===== config.mk =====
export PLATFORM = ihp-sg13g2
export DESIGN_NAME = param_fifo
export DESIGN_NICKNAME = d
export VERILOG_FILES = /design/src/rtl/param_fifo.sv
export SDC_FILE = /design/constraint.sdc
export NUM_CORES = 1
export LEC_CHECK = 0
export BUFFER_PORTS_ARGS = -buffer_cell sg13g2_buf_4
export CAP_MARGIN = 25
export CORE_ASPECT_RATIO = 1.4
export CORE_MARGIN = 17
export CORE_UTILIZATION = 40
export DETAILED_ROUTE_END_ITERATION = 12
export PLACE_DENSITY = 0.56
export SKIP_LAST_GASP = 1
export SLEW_MARGIN = 15
export SYNTH_ARGS = -nofsm -noshare
export SYNTH_HDL_FRONTEND = slang
export SYNTH_SLANG_ARGS = --single-unit
export TNS_END_PERCENT = 5

===== constraint.sdc =====
create_clock -name clk -period 2.6 [get_ports clk]
set_input_delay 0.26 -clock clk [delete_from_list [all_inputs] [get_ports clk]]
set_output_delay 0.26 -clock clk [all_outputs]
set_load 0.01 [all_outputs]

===== src/rtl/param_fifo.sv =====
// Synchronous FIFO with a registered read port, programmable almost-full and
// almost-empty thresholds, and sticky overflow/underflow flags.
module param_fifo #(
  parameter int DATA_WIDTH = 10,
  parameter int ADDR_WIDTH = 3
) (
  input  logic                  clk,
  input  logic                  reset,
  input  logic                  push,
  input  logic                  pop,
  input  logic [DATA_WIDTH-1:0] data_in,
  input  logic [ADDR_WIDTH:0]   af_th,
  input  logic [ADDR_WIDTH:0]   ae_th,
  input  logic                  err_clr,
  output logic [DATA_WIDTH-1:0] data_out,
  output logic                  valid_out,
  output logic [ADDR_WIDTH:0]   count,
  output logic                  full,
  output logic                  empty,
  output logic                  almost_full,
  output logic                  almost_empty,
  output logic                  overflow,
  output logic                  underflow,
  output logic                  error
);

  localparam int DEPTH = 1 << ADDR_WIDTH;
  localparam logic [ADDR_WIDTH:0] FULL_COUNT = (ADDR_WIDTH+1)'(DEPTH);

  logic [DATA_WIDTH-1:0] mem [DEPTH];

  logic [ADDR_WIDTH-1:0] wp_reg, wp_next;
  logic [ADDR_WIDTH-1:0] rp_reg, rp_next;
  logic [ADDR_WIDTH:0]   count_reg, count_next;
  logic [DATA_WIDTH-1:0] data_out_reg;
  logic                  valid_reg;
  logic                  overflow_reg, overflow_next;
  logic                  underflow_reg, underflow_next;
  logic                  push_acc, pop_acc;

  // A full FIFO still accepts a push when a pop frees a slot in the same
  // cycle; an empty FIFO never forwards a same-cycle push to the output.
  always_comb begin
    pop_acc  = pop && (count_reg != '0);
    push_acc = push && ((count_reg != FULL_COUNT) || pop_acc);

    wp_next = push_acc ? wp_reg + ADDR_WIDTH'(1) : wp_reg;
    rp_next = pop_acc  ? rp_reg + ADDR_WIDTH'(1) : rp_reg;

    count_next = count_reg;
    case ({push_acc, pop_acc})
      2'b10:   count_next = count_reg + (ADDR_WIDTH+1)'(1);
      2'b01:   count_next = count_reg - (ADDR_WIDTH+1)'(1);
      default: count_next = count_reg;
    endcase

    // A new error wins over a coincident clear.
    overflow_next  = (push && !push_acc) || (overflow_reg && !err_clr);
    underflow_next = (pop && !pop_acc) || (underflow_reg && !err_clr);
  end

  always_ff @(posedge clk) begin
    if (!reset) begin
      wp_reg        <= '0;
      rp_reg        <= '0;
      count_reg     <= '0;
      data_out_reg  <= '0;
      valid_reg     <= 1'b0;
      overflow_reg  <= 1'b0;
      underflow_reg <= 1'b0;
    end else begin
      wp_reg        <= wp_next;
      rp_reg        <= rp_next;
      count_reg     <= count_next;
      valid_reg     <= pop_acc;
      overflow_reg  <= overflow_next;
      underflow_reg <= underflow_next;
      if (pop_acc) begin
        data_out_reg <= mem[rp_reg];
      end
    end
  end

  // Storage array is deliberately left out of reset so it maps onto block RAM.
  always_ff @(posedge clk) begin
    if (reset && push_acc) begin
      mem[wp_reg] <= data_in;
    end
  end

  assign data_out     = data_out_reg;
  assign valid_out    = valid_reg;
  assign count        = count_reg;
  assign full         = (count_reg == FULL_COUNT);
  assign empty        = (count_reg == '0);
  assign almost_full  = (count_reg >= af_th);
  assign almost_empty = (count_reg <= ae_th);
  assign overflow     = overflow_reg;
  assign underflow    = underflow_reg;
  assign error        = overflow_reg || underflow_reg;

endmodule


Word-level counts from Yosys, hierarchy flattened
Memory sizes are Yosys's and may differ from the RTL's. A register that Yosys moved wholly into a read port is not among the register bits.
Cells that the tools add are included.
- memories kept: 1
- bits in registers: 13
- bits of input ports: 23
- word-level logic and storage cells: 38
- bits in latches: 0
- memory bits (read-only): 0
- RAM bits: 80
- memory list (memory ; words ; width ; read ports ; clocked after Yosys merged registers in ; wr ports ; line ; text):
    mem ; 8 ; 10 ; 1 ; 1 ; 1 ; 30 ; logic [DATA_WIDTH-1:0] mem [DEPTH];
- add/subtract/negate cells: 4
- reduce and logical (&&, ||, !) cells: 18
- order comparisons: 2
- shifts and indexed selects: 0
- equality and inequality tests: 4
- multipliers: 0
- bitwise logic cells: 0
- div/mod/pow operators: 0
- multiplexer cells: 3
- operators by type and width (cell ; count):
    $pmux W4 S2 ; 1
    $logic_and A1 B1 Y1 ; 7
    $add A3 B1 Y3 const B ; 2
    $add A4 B1 Y4 const B ; 1
    $eq A4 B4 Y1 const B ; 1
    $ge A4 B4 Y1 ; 1
    $le A4 B4 Y1 ; 1
    $logic_not A1 Y1 ; 4
    $logic_not A4 Y1 ; 1
    $logic_or A1 B1 Y1 ; 4
    $ne A4 B4 Y1 const B ; 1
    $reduce_bool A4 Y1 ; 1
    $sub A4 B1 Y4 const B ; 1
    $eq A2 B1 Y1 const B ; 1
    $eq A2 B2 Y1 const B ; 1
    $mux W1 ; 2
    $reduce_bool A2 Y1 ; 1

Longest topological paths before layout
- depth after elaboration: 7
- depth in mapped cells: 8
- depth with buffers taken out: 5

Least setup slack after synthesis
No wires, ideal clock.
- kind: flip-flop to flip-flop
- start point: reg count_reg[3] (netlist: count[3])
- end point: mem mem[0][0]
- stages on the path, launching flop included: 8
- setup slack: 1.456 ns
- arrival: 1.022 ns
- period minus slack after synthesis: 1.144 ns
- library setup time: 0.122 ns
- buffers on the path: 3
- cells stage by stage: dfrbpq_1 buf_8 nor2b_1 a21o_2 buf_8 nor4_2 buf_8 mux2_1
- longest elaborated chain between the ends: 7
- elaborated cells on any way between the ends: 8
- those cells by class: eq/ne: 1; mux: 2; reduce/logical: 5
- ends and longest elaborated chain (what ; line ; text):
    from (decl) ; 34 ; logic [ADDR_WIDTH:0] count_reg, count_next;
    from (signal assigned) ; 74 ; count_reg <= count_next;
    $reduce_bool A4 Y1 ; 44 ; pop_acc = pop && (count_reg != '0);
    $logic_and A1 B1 Y1 ; 44 ;
    $logic_or A1 B1 Y1 * ; 45 ; push_acc = push && ((count_reg != FULL_COUNT) || pop_acc);
    $logic_and A1 B1 Y1 * ; 45 ;
    $logic_and A1 B1 Y1 * ; 86 ; if (reset && push_acc) begin
    $mux W1 * ; 86 ;
    $mux W1 (not written as such) * ; 87 ; mem[wp_reg] <= data_in;
    to (decl) ; 30 ;
Every way passes the cells marked *; elsewhere a longest branch is shown, timed or not.

Final worst setup path
- start point: reg count_reg[2] (netlist: count[2])
- end point: mem mem[0][2]
The elaborated chain is that of the path after synthesis.

==> metrics.txt <==
Arr. time, crit path=1.87 ns; DP HPWL=11500 µm; Unique masters post-synth=34; synthesized flop and latch total=103; Sink Count=103; P&R area growth vs syn=19.7%; largest net degree at the start of global routing=17; Slew @ Worst Pin=about 0.5 ns; CP required=about 2.8 ns; number of vias per cell=5.61; reg2reg start=count[2]$_SDFFE_PN0P_; clock-pin transition on the worst setup and hold timing paths=0.03 ns; type of origin of the critical path=register; Clock Skews=0.00513 ns; Final ANT Viol Nets=0; drt pass-1 iters=4; hold crit path type=input port to register; fin crit period=1.69 ns; final hold violations=0; Metal3 usage=roughly 9.6%; initial antenna violation count=0; number of port buffers=44; # hold bufs at CTS=0; CTS tree=built; die area=roughly 34000 µm²; Tot Pwr=roughly 4.4 mW; busiest grt layer=Metal2; io pins=45; Core ar.=22100 µm²; routability cong.=around 0.47; drt first-iter violations=108; CTS resizes=0; Std-Cell Rows=46; first-pass GRT wire length=approximately 23000 µm; chip width=~160 µm; max-fanout violation count=1; via count=3012; hold path cells=2; R2R depth=6; failing checks=fanout limit; HP Start=data_in[9]; slew margin rel.=80.0%; syn avg cell area=24.4 µm²; layout cell share with drive strength beyond 1=13.8%; WL/cell=28.3 µm; CP Max Fanout=8; postcts setup bufs=0; post-synthesis sequential area ratio=a little under three fifths; status=finished with violations; max-cap violations=0; r2r setup slk=0.91 ns; ant diodes=0; chip height=about 210 µm; total CTS buffers=17; H-tree depth=4; GR Util All Layers=6.17%; Pwr Density=404 nW/µm²; root buf cell=buf_8; Metal2 usage=15.5%; CP startpoint=count[2]$_SDFFE_PN0P_; RSZ-0062 raised after global routing=no; Worst Hold End=mem[5][9]$_DFFE_PP_; leakage=764 nW; synthesized area=between 9000 and 10000 µm²; Max Freq=592 MHz; vias in the first global route=3241; drc violations=0; FF-to-FF End=mem[0][2]$_DFFE_PP_; Metal4 GRT Util=less than 1%; routed wire length=15200 µm; nets=553; number of warning messages in the yosys log=1; Initial Utilization=41.3%; number of tapcells=0; Synth Instances=374; post-route clock period utilization=64.9%; Worst VDD drop=0.00400 V; Final TNS setup=0 ns; clk buf depth=2; Slew Viols, Final=0; total grt overflow=0; endpoint type of the worst setup path=register; final setup violation count=0; latest clock arrival within the worst-skew pair=0.30 ns; WS Path Type=register to register; max reg flops=80
## cell families (layout without fill, tap and decap cells)
family / after synthesis / count (layout) / synth area share [%]
simple gates: 60 / 60 / 6.67
flops: 103 / 103 / 55.2
buf+inv: 51 / 112 / 7.20
mux: 102 / 102 / 24.6
xor+xnor: 6 / 6 / 0.953
compound gates: 51 / 51 / 5.28
other cells: 1 / 103 / 0.0794
## worst max path at each step
| stage | to | slack (ns) |
|---|---|---|
| floorplan | mem[0][0]$_DFFE_PP_ | 1.46 |
| detailed placement | mem[0][2]$_DFFE_PP_ | 0.85 |
| CTS | mem[0][2]$_DFFE_PP_ | 0.85 |
| global placement | mem[0][8]$_DFFE_PP_ | 0.86 |
| global route | mem[0][2]$_DFFE_PP_ | 0.78 |
| finish | mem[0][2]$_DFFE_PP_ | 0.91 |
## per-layer routing
layer | routed length (µm) | part of all wire [%]
Metal2 | 8260 | 54
Metal3 | 6770 | 45
Metal4 | 157 | 1.0
Metal5 | 0 | 0
## per-stage QoR
| stage | hold slack [ns] | area (µm²) | instances | setup slack [ns] | util [%] |
|---|---|---|---|---|---|
| 2_1_floorplan | 0.299 | 9880 | 476 | 1.46 | - |
| 3_3_place_gp | 0.308 | 10100 | 511 | 0.863 | 45.9 |
| 3_5_place_dp | 0.311 | 10100 | 511 | 0.851 | 45.9 |
| 4_1_cts | 0.165 | 10900 | 537 | 0.854 | 49.5 |
| 5_1_grt | 0.164 | 10900 | 537 | 0.784 | 49.5 |
| 6_report | 0.184 | 10900 | 537 | 0.911 | 49.5 |
## layout by cell type, fill, tap and decap left out, types with 6 or more instances in the layout
cell type	instances
dfrbpq_1	103
tiehi	103
mux2_1	81
buf_4	44
buf_1	28
a21oi_1	25
inv_1	22
mux4_1	20
o21ai_1	19
buf_16	16
nor2b_1	14
nand2_1	9
nor3_2	7
nor2_1	7
nand2b_1	6
## critical path: stages (launching register included)
cell and delay (ns):
dfrbpq_1 0.28, nor3_2 0.07, a21o_2 0.17, buf_1 0.19, nor4_2 0.33, buf_1 0.31, mux2_1 0.22
## area by class of cell
| class | instances | area, µm² |
|---|---|---|
| flip-flops and latches | 103 | 5050 |
| multi-input cells | 219 | 3430 |
| clock buffers | 17 | 749 |
| repair buffers | 73 | 851 |
| clock inverters | 9 | 49.0 |
| tie cells | 103 | 748 |
| inverters | 13 | 70.8 |
| fillers | 1237 | 11200 |
## power breakdown
part	internal (mW)	switching, mW	total, mW
registers	2.46	0.0933	2.56
clock network	0.931	0.462	1.39
logic	0.295	0.182	0.477
## synthesized netlist by cell type
cell      number  area, µm²
buf_8         10        236
or2_1          2       18.1
buf_1          3       21.8
mux2_1        81       1470
inv_1         13       70.8
or3_2          1       14.5
nor2_1         7       50.8
or3_1          1       12.7
and3_1         2       25.4
or4_2          1       16.3
dfrbpq_1     103       5050
nand4_1        1       10.9
nand2b_1       6       54.4
nand3b_1       1       12.7
tiehi          1       7.26
nor4_1         1       10.9
nor2b_1       14        127
buf_4         19        276
nor3_2         7        114
a21o_2         1       14.5
mux4_1        20        762
a21oi_1       25        227
nor4_2         1       21.8
xnor2_1        4       58.1
xor2_1         2       29.0
nor3_1         2       18.1
nand3_1        1       9.07
and2_1         3       27.2
mux2_2         1       20.0
o21ai_1       19        172
a221oi_1       1       14.5
buf_2          6       54.4
a22oi_1        5       54.2
nand2_1        9       65.3
Note: power is estimated with default switching activity, not from simulation.
